$ cat config.mk
export PLATFORM = asap7
export DESIGN_NAME = rc4_search_scheduler_flat
export DESIGN_NICKNAME = d
export VERILOG_FILES = /design/src/rtl/rc4_search_scheduler_if.sv /design/src/rtl/rc4_search_scheduler.sv /design/src/flat_wrapper.sv
export SDC_FILE = /design/constraint.sdc
export NUM_CORES = 1
export LEC_CHECK = 0
export BUFFER_PORTS_ARGS = -buffer_cell BUFx2_ASAP7_75t_R
export CAP_MARGIN = 20
export CORE_UTILIZATION = 57
export CORNER = WC
export CTS_CLUSTER_SIZE = 24
export DETAILED_ROUTE_END_ITERATION = 10
export GPL_TIMING_DRIVEN = 0
export PLACE_DENSITY = 0.86
export SLEW_MARGIN = 20
export SYNTH_ARGS = -nofsm -noshare
export SYNTH_HDL_FRONTEND = slang
export SYNTH_SLANG_ARGS = --single-unit
$ cat constraint.sdc
# times in ps, capacitances in fF
create_clock -name clk -period 1030 [get_ports clk]
set_input_delay 206 -clock clk [delete_from_list [all_inputs] [get_ports clk]]
set_output_delay 206 -clock clk [all_outputs]
set_load 3 [all_outputs]
$ cat src/rtl/rc4_search_scheduler_if.sv
// Bundle of control, core-array and result signals for the rc4 key-search scheduler.
// master = scheduler side, slave = top-level control / core array side.
interface rc4_search_scheduler_if #(
  parameter int NUM_CORES = 4,
  parameter int KEY_W     = 22
);
  logic                         start;
  logic                         abort;
  logic [NUM_CORES-1:0]         core_start;
  logic                         core_stop_all;
  logic [8*NUM_CORES-1:0]       core_init_val;
  logic [7:0]                   total_cores;
  logic [NUM_CORES-1:0]         core_found;
  logic [NUM_CORES-1:0]         core_exhausted;
  logic [KEY_W*NUM_CORES-1:0]   core_key;
  logic                         busy;
  logic                         key_found;
  logic                         no_key;
  logic                         aborted;
  logic [KEY_W-1:0]             found_key;
  logic [7:0]                   found_core;
  logic [31:0]                  run_cycles;

  modport master (
    input  start, abort, core_found, core_exhausted, core_key,
    output core_start, core_stop_all, core_init_val, total_cores,
           busy, key_found, no_key, aborted, found_key, found_core, run_cycles
  );

  modport slave (
    output start, abort, core_found, core_exhausted, core_key,
    input  core_start, core_stop_all, core_init_val, total_cores,
           busy, key_found, no_key, aborted, found_key, found_core, run_cycles
  );
endinterface

$ cat src/rtl/rc4_search_scheduler.sv
// Launches a bank of rc4 brute-force cores one per cycle, then picks a single winner,
// detects exhaustion or abort, broadcasts stop and latches the result.
module rc4_search_scheduler #(
  parameter int NUM_CORES   = 4,
  parameter int KEY_W       = 22,
  parameter int STOP_CYCLES = 4
) (
  input  logic                  clk,
  input  logic                  reset_n,
  rc4_search_scheduler_if.master bus
);

  localparam logic [2:0] S_IDLE   = 3'd0;
  localparam logic [2:0] S_LAUNCH = 3'd1;
  localparam logic [2:0] S_RUN    = 3'd2;
  localparam logic [2:0] S_STOP   = 3'd3;
  localparam logic [2:0] S_DONE   = 3'd4;

  localparam logic [7:0]           LAST_IDX  = 8'(NUM_CORES - 1);
  localparam logic [15:0]          LAST_STOP = 16'(STOP_CYCLES - 1);
  localparam logic [NUM_CORES-1:0] ALL_EXH   = '1;

  function automatic logic [7:0] lowest_set(input logic [NUM_CORES-1:0] v);
    lowest_set = '0;
    for (int i = NUM_CORES - 1; i >= 0; i--)
      if (v[i]) lowest_set = 8'(i);
  endfunction

  function automatic logic [KEY_W-1:0] key_of(input logic [KEY_W*NUM_CORES-1:0] keys,
                                              input logic [7:0] sel);
    key_of = '0;
    for (int i = 0; i < NUM_CORES; i++)
      if (sel == 8'(i)) key_of = keys[i*KEY_W +: KEY_W];
  endfunction

  function automatic logic [31:0] sat_inc(input logic [31:0] v);
    return (v == 32'hFFFF_FFFF) ? v : v + 32'd1;
  endfunction

  logic [2:0]           state;
  logic [7:0]           idx;
  logic [15:0]          stop_cnt;
  logic [NUM_CORES-1:0] exh_mask;
  logic                 any_found;
  logic [7:0]           win_idx;
  logic [NUM_CORES-1:0] mask_next;

  for (genvar g = 0; g < NUM_CORES; g++) begin : g_init
    assign bus.core_init_val[8*g +: 8] = 8'(g);
  end
  assign bus.total_cores = 8'(NUM_CORES);

  always_comb begin
    any_found = |bus.core_found;
    win_idx   = lowest_set(bus.core_found);
    mask_next = exh_mask | bus.core_exhausted;
  end

  always_ff @(posedge clk or negedge reset_n) begin
    if (!reset_n) begin
      state             <= S_IDLE;
      idx               <= '0;
      stop_cnt          <= '0;
      exh_mask          <= '0;
      bus.core_start    <= '0;
      bus.core_stop_all <= 1'b0;
      bus.busy          <= 1'b0;
      bus.key_found     <= 1'b0;
      bus.no_key        <= 1'b0;
      bus.aborted       <= 1'b0;
      bus.found_key     <= '0;
      bus.found_core    <= '0;
      bus.run_cycles    <= '0;
    end else begin
      case (state)
        S_IDLE, S_DONE: begin
          if (bus.start) begin
            state          <= S_LAUNCH;
            idx            <= '0;
            exh_mask       <= '0;
            bus.core_start <= NUM_CORES'(1);
            bus.busy       <= 1'b1;
            bus.key_found  <= 1'b0;
            bus.no_key     <= 1'b0;
            bus.aborted    <= 1'b0;
            bus.found_key  <= '0;
            bus.found_core <= '0;
            bus.run_cycles <= '0;
          end
        end
        S_LAUNCH, S_RUN: begin
          bus.run_cycles <= sat_inc(bus.run_cycles);
          exh_mask       <= mask_next;
          // Terminating events in priority order: find, abort, exhaustion.
          if (any_found) begin
            bus.key_found     <= 1'b1;
            bus.found_key     <= key_of(bus.core_key, win_idx);
            bus.found_core    <= win_idx;
            state             <= S_STOP;
            stop_cnt          <= '0;
            bus.core_start    <= '0;
            bus.core_stop_all <= 1'b1;
          end else if (bus.abort) begin
            bus.aborted       <= 1'b1;
            state             <= S_STOP;
            stop_cnt          <= '0;
            bus.core_start    <= '0;
            bus.core_stop_all <= 1'b1;
          end else if (mask_next == ALL_EXH) begin
            bus.no_key     <= 1'b1;
            state          <= S_DONE;
            bus.core_start <= '0;
            bus.busy       <= 1'b0;
          end else if (state == S_LAUNCH) begin
            if (idx == LAST_IDX) begin
              state          <= S_RUN;
              bus.core_start <= '0;
            end else begin
              idx            <= idx + 8'd1;
              bus.core_start <= NUM_CORES'(1) << (idx + 8'd1);
            end
          end
        end
        S_STOP: begin
          if (stop_cnt == LAST_STOP) begin
            state             <= S_DONE;
            bus.core_stop_all <= 1'b0;
            bus.busy          <= 1'b0;
          end else begin
            stop_cnt <= stop_cnt + 16'd1;
          end
        end
        default: state <= S_IDLE;
      endcase
    end
  end

endmodule

$ cat src/flat_wrapper.sv
// flat-port wrapper written by rule: the top's interface ports become plain ports
module rc4_search_scheduler_flat 
#(
  parameter int NUM_CORES   = 4,
  parameter int KEY_W       = 22,
  parameter int STOP_CYCLES = 4
)
  (clk, reset_n, bus_start, bus_abort, bus_core_found, bus_core_exhausted, bus_core_key, bus_core_start, bus_core_stop_all, bus_core_init_val, bus_total_cores, bus_busy, bus_key_found, bus_no_key, bus_aborted, bus_found_key, bus_found_core, bus_run_cycles);
  rc4_search_scheduler_if #(.NUM_CORES(NUM_CORES), .KEY_W(KEY_W)) bus_i ();
  input  logic clk;
  input  logic reset_n;
  input wire logic [$bits(bus_i.start)-1:0] bus_start;
  input wire logic [$bits(bus_i.abort)-1:0] bus_abort;
  input wire logic [$bits(bus_i.core_found)-1:0] bus_core_found;
  input wire logic [$bits(bus_i.core_exhausted)-1:0] bus_core_exhausted;
  input wire logic [$bits(bus_i.core_key)-1:0] bus_core_key;
  output wire logic [$bits(bus_i.core_start)-1:0] bus_core_start;
  output wire logic [$bits(bus_i.core_stop_all)-1:0] bus_core_stop_all;
  output wire logic [$bits(bus_i.core_init_val)-1:0] bus_core_init_val;
  output wire logic [$bits(bus_i.total_cores)-1:0] bus_total_cores;
  output wire logic [$bits(bus_i.busy)-1:0] bus_busy;
  output wire logic [$bits(bus_i.key_found)-1:0] bus_key_found;
  output wire logic [$bits(bus_i.no_key)-1:0] bus_no_key;
  output wire logic [$bits(bus_i.aborted)-1:0] bus_aborted;
  output wire logic [$bits(bus_i.found_key)-1:0] bus_found_key;
  output wire logic [$bits(bus_i.found_core)-1:0] bus_found_core;
  output wire logic [$bits(bus_i.run_cycles)-1:0] bus_run_cycles;
  assign bus_i.start = bus_start;
  assign bus_i.abort = bus_abort;
  assign bus_i.core_found = bus_core_found;
  assign bus_i.core_exhausted = bus_core_exhausted;
  assign bus_i.core_key = bus_core_key;
  assign bus_core_start = bus_i.core_start;
  assign bus_core_stop_all = bus_i.core_stop_all;
  assign bus_core_init_val = bus_i.core_init_val;
  assign bus_total_cores = bus_i.total_cores;
  assign bus_busy = bus_i.busy;
  assign bus_key_found = bus_i.key_found;
  assign bus_no_key = bus_i.no_key;
  assign bus_aborted = bus_i.aborted;
  assign bus_found_key = bus_i.found_key;
  assign bus_found_core = bus_i.found_core;
  assign bus_run_cycles = bus_i.run_cycles;
  rc4_search_scheduler #(.NUM_CORES(NUM_CORES), .KEY_W(KEY_W), .STOP_CYCLES(STOP_CYCLES)) u_core (.clk(clk), .reset_n(reset_n), .bus(bus_i));
endmodule
==> impl_results.md, run 1 <==
* Slew @ Worst Pin at between 100 and 150 ps
* Fin. Hold Viols at 0
* Most frequent cell after synthesis: DFFASRHQNx1
* Initial Util at between 50% and 60%
* Critical path type: reg -> reg
* Row cnt at 45
* Post-layout min period at 590.9 ps
* Die width at 14.41 um
* Via-per-instance ratio at just under 7
* Max-Cap Viols at 0
* Final setup fails at 0
* Placement Cell Area at 109.2 sq um
* First-pass DRT Iterations at 4
* Setup Fix Bufs, Post-CTS at 0
* Core Util, Final at approximately 74%
* Largest net degree at the start of global routing at 40
* I/O pin total at around 210
* Area grow syn2layout at 26.23%
* Global route total overflow at 0
* Critical Path RT at 1095 ps
* RePlAce Congestion at 0.6029
* Outcome: finished clean
* Detailed placement HPWL at 1610 um
* Worst EP arrival at 656 ps
* Post-synth top flop: DFFASRHQNx1
* Drt drc at 0
* Htree depth at 3
* Syn Area/Cell at about 0.13 sq um
* Ys Warns at 1
* Yosys top cell by area: DFFASRHQNx1
* Setup slack after layout at approximately 440 ps
* Number of filler cells placed in the layout at 844
* Via count at roughly 7500
* Synth Cell Area at just under 90 sq um
* Synth top area share at 41.44%
* Pwr dens at ~3600 mW/mm^2
* Slew Limit Headroom at a little over three fifths
* Yosys cell types at 33
* Top cells by area, synth: DFFASRHQNx1 (41%), AO21x1 (8.3%), BUFx2 (7.3%)
* Startpoint types: register
* Die ar. at between 200 and 250 sq um
* Total CTS buffers at 9
* Period utilization at 57.37%
* Clk Latency, worst-skew pair at slightly below 100 ps
* Final Instance Area at between 100 and 150 sq um
* Worst Path Max Fanout at 10
* Root Buffer: BUFx4
* Dpl ws at 388.1 ps
* RSZ-0062 raised after global routing: no
* Overall power at approximately 0.40 mW
* Setup TNS at 0 ps
* Count of input and output buffers at roughly 160
* Worst Setup End Kind: register
* Wirelength per Cell at 1.905 um
* Share of cells above drive strength 1 at 35.18%
* Number of synthesized register bits at 96
* Max-slew violations at 0
* Tot GR Track Use at between 10% and 20%
* Core area at 150.2 sq um
* Achievable frequency at ~1.7 GHz
* Number of nets in the layout at 1090
* Leak Pwr at 1200 nW
* Synth async-reset ratio at 100.0%
* CTS tree: built
* Reg clk slew, reported paths at 42 ps
* Synth top cells by count: DFFASRHQNx1 (96), INVx1 (94), BUFx2 (88), AO21x1 (83), AND3x1 (42)
* Hold buffers post-CTS at 0
* Iter 0 DRT Violations at 276
* First-pass GRT wire length at roughly 3300 um
* Worst vdd ir at between 0.001 and 0.0015 V
* Post-route ant nets at 0
* Clock buffer depth at 2
* Die height at around 14 um
* Number of global-route vias before repair at 6809
* Hold Crit Class: reg -> reg
* Synth Instances at approximately 670
* Worst Skew at between 7 and 8 ps
* Register area share after synthesis at between 40% and 50%
* # resized after CTS at 0
* WL final at slightly above 2000 um
* Clk sinks at 96
* Diode count at 0
[power by group]
part | total (mW) | internal [mW] | switching [mW]
Combinational | 0.247 | 0.102 | 0.144
Clock | 0.0481 | 0.0203 | 0.0278
Sequential | 0.107 | 0.0925 | 0.0142
Total | 0.402 | 0.215 | 0.186
[per-layer routing]
| metal | vias to the layer above | wire, um | GRT usage [%] | share of wire (%) |
|---|---|---|---|---|
| M1 | 2818 | - | - | - |
| M2 | 3927 | 660 | 25.16 | 32 |
| M3 | 659 | 978 | 23.30 | 47 |
| M4 | 104 | 331 | 5.892 | 16 |
| M5 | 0 | 97 | 4.540 | 4.7 |
| M6 | 0 | 0 | 0 | 0 |
| M7 | - | 0 | 0 | 0 |
[final cells by class]
type                       count  area [sq um]  share of cell area (%)
inverter                      94         4.112                   3.709
clock buffer                  14         1.487                   1.342
multi-input combinational    390         40.49                   36.53
buffer                        91         6.736                   6.077
tie                          142         6.211                   5.603
clock inverter                 2        0.1604                  0.1447
tap                           90         2.624                   2.367
sequential                    96         36.39                   32.83
timing repair buffer         166         12.64                   11.40
[worst max-delay path, cell delays in order, from the launching register on]
cell and delay (ps):
DFFASRHQNx1 124, OR5x1 111, OR4x1 80, BUFx6f 42, OR3x1 63, OR3x1 66, OR3x1 53, AOI21x1 19
[sequential cells by signal, summed over array words and instances (netlist names)]
name / cells
u_core.idx: 8
u_core.bus.no_key: 1
u_core.bus.core_start: 4
u_core.bus.found_core: 2
u_core.bus.core_stop_all: 1
u_core.bus.aborted: 1
u_core.bus.busy: 1
u_core.bus.found_key: 22
u_core.bus.key_found: 1
u_core.bus.run_cycles: 32
u_core.state: 3
u_core.exh_mask: 4
u_core.stop_cnt: 16
[path summary, 6_finish.rpt]
kind / startpoint / end / slack [ps] / cells past startpoint
min: u_core.bus.core_start[0]$_DFFE_PN0P_ / u_core.bus.core_start[0]$_DFFE_PN0P_ / 85 / 1
max reg2reg: u_core.bus.run_cycles[1]$_DFFE_PN0P_ / u_core.bus.run_cycles[31]$_DFFE_PN0P_ / 439 / 7
max in group asynchronous: reset_n / u_core.stop_cnt[2]$_DFFE_PN0P_ / 827 / 2
min reg2reg: u_core.bus.core_start[0]$_DFFE_PN0P_ / u_core.bus.core_start[0]$_DFFE_PN0P_ / 85 / 1
min in group asynchronous: reset_n / u_core.exh_mask[1]$_DFFE_PN0P_ / 107 / 1
max: u_core.bus.run_cycles[1]$_DFFE_PN0P_ / u_core.bus.run_cycles[31]$_DFFE_PN0P_ / 439 / 7
[cell families (layout without fill, tap and decap cells)]
kind of cell,count (synthesis),count (layout),synth area share [%]
flip-flops,96,96,41.44
AND/OR/NAND/NOR,201,201,21.43
buffers and inverters,185,367,12.35
other,2,142,0.09962
XOR/XNOR,10,10,1.826
AO/OA/AOI/OAI,179,179,22.85
[stage by stage]
stage	std cells	hold slack, ps
finish	1085	85.00
global route	1085	86.99
CTS	1085	84.54
detailed placement	1069	85.29
global placement	1067	83.20
floorplan	813	80.11
[cells in the final DEF, fill, tap and decap left out, types with 4 or more instances in the layout]
| master | n |
|---|---|
| AND4x1 | 9 |
| OA211x2 | 4 |
| OA21x2 | 11 |
| OR4x1 | 29 |
| AOI21x1 | 10 |
| OR5x1 | 10 |
| DFFASRHQNx1 | 96 |
| INVx1 | 94 |
| AO21x1 | 83 |
| OR2x2 | 8 |
| AND5x1 | 6 |
| AOI22x1 | 4 |
| XNOR2x2 | 4 |
| XOR2x2 | 6 |
| TIEHIx1 | 101 |
| AO222x2 | 22 |
| BUFx2 | 254 |
| OAI21x1 | 22 |
| AND3x1 | 42 |
| AO32x1 | 12 |
| BUFx4 | 9 |
| AND2x2 | 22 |
| TIELOx1 | 41 |
| NOR2x1 | 23 |
| OR3x1 | 30 |
| NAND2x1 | 19 |
(Power assumes the default switching activity.)
==> inputs of run 2 (changes only) <==
--- a/config.mk
+++ b/config.mk
@@ -7,12 +7,12 @@
 export LEC_CHECK = 0
 export BUFFER_PORTS_ARGS = -buffer_cell BUFx2_ASAP7_75t_R
 export CAP_MARGIN = 20
-export CORE_UTILIZATION = 57
+export CORE_UTILIZATION = 48
 export CORNER = WC
 export CTS_CLUSTER_SIZE = 24
 export DETAILED_ROUTE_END_ITERATION = 10
 export GPL_TIMING_DRIVEN = 0
-export PLACE_DENSITY = 0.86
+export PLACE_DENSITY = 0.78
 export SLEW_MARGIN = 20
 export SYNTH_ARGS = -nofsm -noshare
 export SYNTH_HDL_FRONTEND = slang
==> constraint.sdc (replaced) <==
# times in ps, capacitances in fF
create_clock -name clk -period 501 [get_ports clk]
set_input_delay 100.2 -clock clk [delete_from_list [all_inputs] [get_ports clk]]
set_output_delay 100.2 -clock clk [all_outputs]
set_load 3 [all_outputs]
==> impl_results.md, run 2 (synthesized netlist as in run 1, its figures left out) <==
* Post-route ant nets at 0 (unchanged)
* Failing checks: negative setup slack
* Number of nets in the layout at 1141 (+4.7%)
* Seq pwr share at 24.7% (-1.9 points)
* Dpl ws at -77.45 ps (-465.5 ps)
* Achievable frequency at 1.959 GHz (+16%)
* Number of global-route vias before repair at 7227 (+6.1%)
* Max reg flops at 32 (unchanged)
* Outcome: complete, but fails checks
* Slowest stage cell, crit path: DFFASRHQNx1
* Slew @ Worst Pin at 101.5 ps (-17.72 ps)
* Overall power at 0.8572 mW (+110%)
* Switching part of the total power at 45.60% (-0.57 points)
* I/O pin total at 211 (unchanged)
* WL final at 2186 um (+5.8%)
* Reg clk slew, reported paths at 43 ps (+2 ps)
* Pwr dens at 7421 mW/mm^2 (+100%)
* Diode count at 0 (unchanged)
* CTS tree: built
* Critical path type: reg -> reg
* RSZ-0062 raised after global routing: yes
* Share of cells above drive strength 1 at 38.53% (+3.4 points)
* Via-per-instance ratio at 6.630 (-4.2%)
* Origin of the worst setup path: u_core.bus.run_cycles[18]$_DFFE_PN0P_
* Commonest non-fill, non-tap cells in the layout: BUFx2 (291), TIEHIx1 (101), DFFASRHQNx1 (96)
* Clock share of power at 12.2% (+0.2 points)
* Net Sw Power at 0.3908 mW (+110%)
* Via count at 7585 (+1.0%)
* Leak Pwr at 1291 nW (+7.6%)
* Critical Path RT at 571 ps (-524 ps)
* Global route total overflow at 0 (unchanged)
* Worst Path Max Fanout at 8 (-2)
* Initial Util at 49.36% (-9.1 points)
* Post-layout min period at 510.6 ps (-80.33 ps)
* Clock buffer depth at 2 (unchanged)
* Setup TNS at -38.69 ps (-38.69 ps)
* Die ar. at 241.0 sq um (+16%)
* Area grow syn2layout at 31.53%
* Worst Setup End Kind: register
* Period utilization at 101.9% (+45 points)
* Root Buffer: BUFx4
* Startpoint types: register
* First-pass DRT Iterations at 4 (unchanged)
* Core area at 177.9 sq um (+18%)
* RePlAce Congestion at 0.5996 (-0.55%)
* Htree depth at 3 (unchanged)
* Drt drc at 0 (unchanged)
* Final Instance Area at 115.5 sq um (+4.2%)
* Max-Cap Viols at 0 (unchanged)
* Worst-path cell chain: OR4x1, OR3x1, OR4x1, OAI21x1, BUFx6f, BUFx6f, OR2x2, AO21x1
* Placement Cell Area at 109.6 sq um (+0.35%)
* Count of input and output buffers at 164 (unchanged)
* Fin. Hold Viols at 0 (unchanged)
* CP max stage delay at 125 ps (+2 ps)
* Setup slack after layout at -9.569 ps (-448.7 ps)
* Max-slew violations at 0 (unchanged)
* Die width at 15.53 um (+7.7%)
* Die height at 15.53 um (+7.7%)
* Tot GR Track Use at 10.78% (-1.2 points)
* Commonest non-fill, non-tap cell in the layout: BUFx2
* FF-to-FF Start: u_core.bus.run_cycles[18]$_DFFE_PN0P_
* Slew Limit Headroom at 68.27% (+5.5 points)
* Row cnt at 49 (+8.9%)
* Hold Crit Class: in -> async
* Worst EP arrival at 581 ps (-75 ps)
* Comb pwr share at 63.1% (+1.7 points)
* Iter 0 DRT Violations at 175 (-37%)
* Detailed placement HPWL at 1679 um (+4.2%)
* Reg2reg setup slack at -10 ps (-449 ps)
* Largest net degree at the start of global routing at 35 (-13%)
* Final setup fails at 7 (+7)
* Core Util, Final at 64.93% (-8.9 points)
* Wirelength per Cell at 1.911 um (+0.30%)
* First-pass GRT wire length at 3412 um (+4.8%)
* Clk Latency, worst-skew pair at 97 ps (about the same)
* Top flop regs: u_core.bus.run_cycles: 32 flops, u_core.bus.found_key: 22 flops, u_core.stop_cnt: 16 flops
* Pint at 0.4651 mW (+120%)
* Largest Register: u_core.bus.run_cycles
* Clk sinks at 96 (unchanged)
* Total CTS buffers at 9 (unchanged)
* Worst vdd ir at 0.002696 V (+120%)
* Worst Skew at 7.586 ps (+0.3230 ps)
run 2: power groups by stage:
stage / clock, mW / combinational [mW] / sequential, mW
floorplan: 0 / 0.405 / 0.219
CTS: 0.105 / 0.532 / 0.213
detailed placement: 0 / 0.509 / 0.223
finish: 0.105 / 0.541 / 0.211
global placement: 0 / 0.504 / 0.223
global route: 0.110 / 0.567 / 0.213
run 2: worst paths after layout:
kind | cells after the start | endpoint
min | 2 | u_core.stop_cnt[3]$_DFFE_PN0P_
min in group clk | 2 | u_core.exh_mask[3]$_DFFE_PN0P_
max in group asynchronous | 4 | u_core.bus.run_cycles[10]$_DFFE_PN0P_
max reg2reg | 8 | u_core.bus.run_cycles[1]$_DFFE_PN0P_
max | 8 | u_core.bus.run_cycles[1]$_DFFE_PN0P_
min reg2reg | 1 | u_core.bus.core_stop_all$_DFFE_PN0P_
run 2: metrics by stage:
stage	cells	hold WS (ps)
2_1_floorplan	813	71.95
3_3_place_gp	1075	83.32
3_5_place_dp	1077	85.06
4_1_cts	1127	2.944
5_1_grt	1144	22.33
6_report	1144	27.21
run 2: area by class of cell:
class                   count  area (sq um)
repair buffers            221         16.96
flip-flops and latches     96         36.39
fillers                  1021         62.39
tie cells                 142         6.211
clock buffers              12         1.443
clock inverters             4        0.3208
well taps                  98         2.858
inverters                  94         4.126
multi-input cells         390         40.61
plain buffers              87         6.590
run 2: worst max-delay path: cells and delay by family (launching register included):
family	cells	cell delay, ps
simple gates	4	233
flops	1	125
buf+inv	2	69
compound gates	2	53
run 2: repair_timing:
item	CTS	global route
gates cloned	0	0
resized for setup	6	11
setup buffers	35	19
pin swaps	8	27
endpoints found under the hold margin	0	3
setup endpoints to repair	74	30
hold buffers	0	1
run 2: routing by layer:
| layer | vias up | wire length [um] | GRT usage (%) |
|---|---|---|---|
| M1 | 2920 | - | - |
| M2 | 3936 | 726 | 22.11 |
| M3 | 606 | 1048 | 21.74 |
| M4 | 123 | 300 | 5.016 |
| M5 | 0 | 111 | 4.065 |
| M6 | 0 | 0 | 0 |
| M7 | - | 0 | 0 |
==> inputs of run 3 (changes only) <==
--- a/config.mk
+++ b/config.mk
@@ -13,6 +13,7 @@
 export DETAILED_ROUTE_END_ITERATION = 10
 export GPL_TIMING_DRIVEN = 0
 export PLACE_DENSITY = 0.78
+export SETUP_SLACK_MARGIN = 40.0
 export SLEW_MARGIN = 20
 export SYNTH_ARGS = -nofsm -noshare
 export SYNTH_HDL_FRONTEND = slang
==> impl_results.md, run 3 (synthesized netlist as in run 1, its figures left out) <==
* Outcome: complete, but fails checks
* Failing checks: negative setup slack
* Setup slack after layout at -13.15 ps (-3.578 ps)
* DRT M2 WL at 758 um (+4.4%)
* Wirelength per Cell at 1.923 um (+0.63%)
* Clk Latency, worst-skew pair at 96 ps (-2 ps)
* Achievable frequency at 1.945 GHz (-0.70%)
* Commonest non-fill, non-tap cells in the layout: BUFx2 (303), TIEHIx1 (101), DFFASRHQNx1 (96)
* Inst Count DP at 1077 (unchanged)
* Setup TNS at -89.81 ps (-51.12 ps)
* First-pass DRT Iterations at 4 (unchanged)
* Slew @ Worst Pin at 96.04 ps (-5.483 ps)
* Pwr dens at 7788 mW/mm^2 (+4.9%)
* Iter 0 DRT Violations at 198 (+13%)
* Max-slew violations at 0 (unchanged)
* Worst-path cell chain: OR5x1, OR4x1, OR4x1, OAI21x1, BUFx6f, AO21x1, AO32x1, BUFx3
* Die width at 15.53 um (unchanged)
* Number of nets in the layout at 1176 (+3.1%)
* Top sig layer: M5
* Detailed placement HPWL at 1659 um (-1.2%)
* Diode count at 0 (unchanged)
* Via-per-instance ratio at 6.704 (+1.1%)
* FF-to-FF path depth at 8 (unchanged)
* RePlAce Congestion at 0.6046 (+0.83%)
* Leak Pwr at 1385 nW (+7.2%)
* Number of global-route vias before repair at 7149 (-1.1%)
* Via count at 7904 (+4.2%)
* Commonest non-fill, non-tap cell in the layout: BUFx2
* Reg clk slew, reported paths at 42 ps (-2 ps)
* Root Buffer: BUFx4
* Core area at 177.9 sq um (unchanged)
* Core Util, Final at 67.33% (+2.4 points)
* Max-Cap Viols at 0 (unchanged)
* Critical path type: reg -> reg
* Clock buffer depth at 2 (unchanged)
* Fin. Hold Viols at 0 (unchanged)
* CP max stage delay at 101 ps (-24 ps)
* Period utilization at 102.6% (+0.71 points)
* RSZ-0062 raised after global routing: yes
* Row cnt at 49 (unchanged)
* Max reg flops at 32 (unchanged)
* Worst Skew at 7.536 ps (-0.04966 ps)
* Finished Layout Cells at 1179 (+3.1%)
* Post-layout min period at 514.1 ps (+3.578 ps)
* Worst Setup End Kind: register
* Number of filler cells placed in the layout at 1000 (-2.1%)
* Count of input and output buffers at 164 (unchanged)
* Worst EP arrival at 581 ps (about the same)
* I/O pin total at 211 (unchanged)
* First-pass GRT wire length at 3516 um (+3.0%)
* Die ar. at 241.0 sq um (unchanged)
* Critical Path RT at 568 ps (-3 ps)
* Overall power at 0.9328 mW (+8.8%)
* Initial Util at 49.36% (unchanged)
* WL final at 2267 um (+3.7%)
* Dpl ws at -75.25 ps (+2.205 ps)
* Clk sinks at 96 (unchanged)
* Worst vdd ir at 0.003185 V (+18%)
* CTS tree: built
* Drt drc at 0 (unchanged)
* Tot GR Track Use at 11.07% (+0.29 points)
* Critical path's most frequent cell: OR4x1
* Top flop regs: u_core.bus.run_cycles: 32 flops, u_core.bus.found_key: 22 flops, u_core.stop_cnt: 16 flops
* Share of cells above drive strength 1 at 41.26% (+2.7 points)
* Largest Register: u_core.bus.run_cycles
* Slowest stage cell, crit path: DFFASRHQNx1
* Final setup fails at 12 (+5)
* Htree depth at 3 (unchanged)
* M3 wire length at 1096 um (+4.6%)
* M4 wire length at 318 um (+6.0%)
* Worst Path Max Fanout at 7 (-1)
* Post-route ant nets at 0 (unchanged)
* Largest net degree at the start of global routing at 38 (+8.6%)
* Die height at 15.53 um (unchanged)
* Hold Crit Class: in -> async
* Reg2reg setup slack at -13 ps (-4 ps)
* Total CTS buffers at 9 (unchanged)
* Global route total overflow at 0 (unchanged)
* Area grow syn2layout at 36.39%
* Startpoint types: register
* Slew Limit Headroom at 69.99% (+1.7 points)
==> run 3: changes by cell type in the layout (fill, tap and decap cells not counted), moves of 3 or more <==
cell     before  now
BUFx12f       0    3
BUFx2       291  303
BUFx3         8   24
BUFx6f        6   12
==> run 3: worst paths after layout <==
kind | end | start
min in group clk | u_core.exh_mask[0]$_DFFE_PN0P_ | bus_core_exhausted[0]
worst max-delay path | u_core.bus.run_cycles[7]$_DFFE_PN0P_ | u_core.bus.run_cycles[2]$_DFFE_PN0P_
worst min-delay path | u_core.bus.found_key[7]$_DFFE_PN0P_ | reset_n
worst max register to register | u_core.bus.run_cycles[7]$_DFFE_PN0P_ | u_core.bus.run_cycles[2]$_DFFE_PN0P_
worst min register to register | u_core.bus.core_start[0]$_DFFE_PN0P_ | u_core.bus.core_start[0]$_DFFE_PN0P_
max in group asynchronous | u_core.idx[6]$_DFFE_PN0P_ | reset_n
==> run 3: power breakdown <==
part / total, mW / switching, mW / internal, mW / leakage, nW
Clock: 0.101 / 0.0577 / 0.0430 / 27.3
Combinational: 0.623 / 0.336 / 0.285 / 1160
Sequential: 0.209 / 0.0191 / 0.190 / 194
Total: 0.933 / 0.413 / 0.518 / 1380
==> run 3: area by class of cell <==
cell class                      count  area, sq um  share of cell area (%)
Tie cell                          142        6.211                   5.186
Clock buffer                       14        1.516                   1.266
Timing Repair Buffer              252        20.02                   16.71
Multi-Input combinational cell    390        41.12                   34.33
Inverter                           94        4.155                   3.469
Clock inverter                      2       0.1458                  0.1217
Buffer                             91        7.363                   6.147
Tap cell                           98        2.858                   2.386
Sequential cell                    96        36.39                   30.38
==> run 3: what timing repair did <==
item / 4_1_cts / 5_1_grt
setup buffers: 53 / 29
resized for setup: 20 / 30
endpoints found under the setup margin: 83 / 54
hold buffers: 0 / 1
hold endpoints to repair: 0 / 4
gates cloned: 1 / 2
pin swaps: 35 / 36
==> run 3: through the flow <==
| stage | area, sq um | hold WS [ps] |
|---|---|---|
| floorplan | 94.29 | 71.95 |
| global placement | 109.1 | 83.95 |
| detailed placement | 109.8 | 84.51 |
| CTS | 115.9 | 2.215 |
| global route | 119.8 | 21.18 |
| finish | 119.8 | 26.95 |
==> run 3: worst max-delay path: cells and delay by family, from the launching register on <==
family          cells  cell delay, ps
flops               1             101
buf+inv             2              64
simple gates        3             232
compound gates      3              87
==> run 3: layer usage <==
layer / up-vias / global-route usage [%]
M1: 2990 / -
M2: 4139 / 24.07
M3: 658 / 22.14
M4: 117 / 4.789
M5: 0 / 3.340
M6: 0 / 0
M7: - / 0
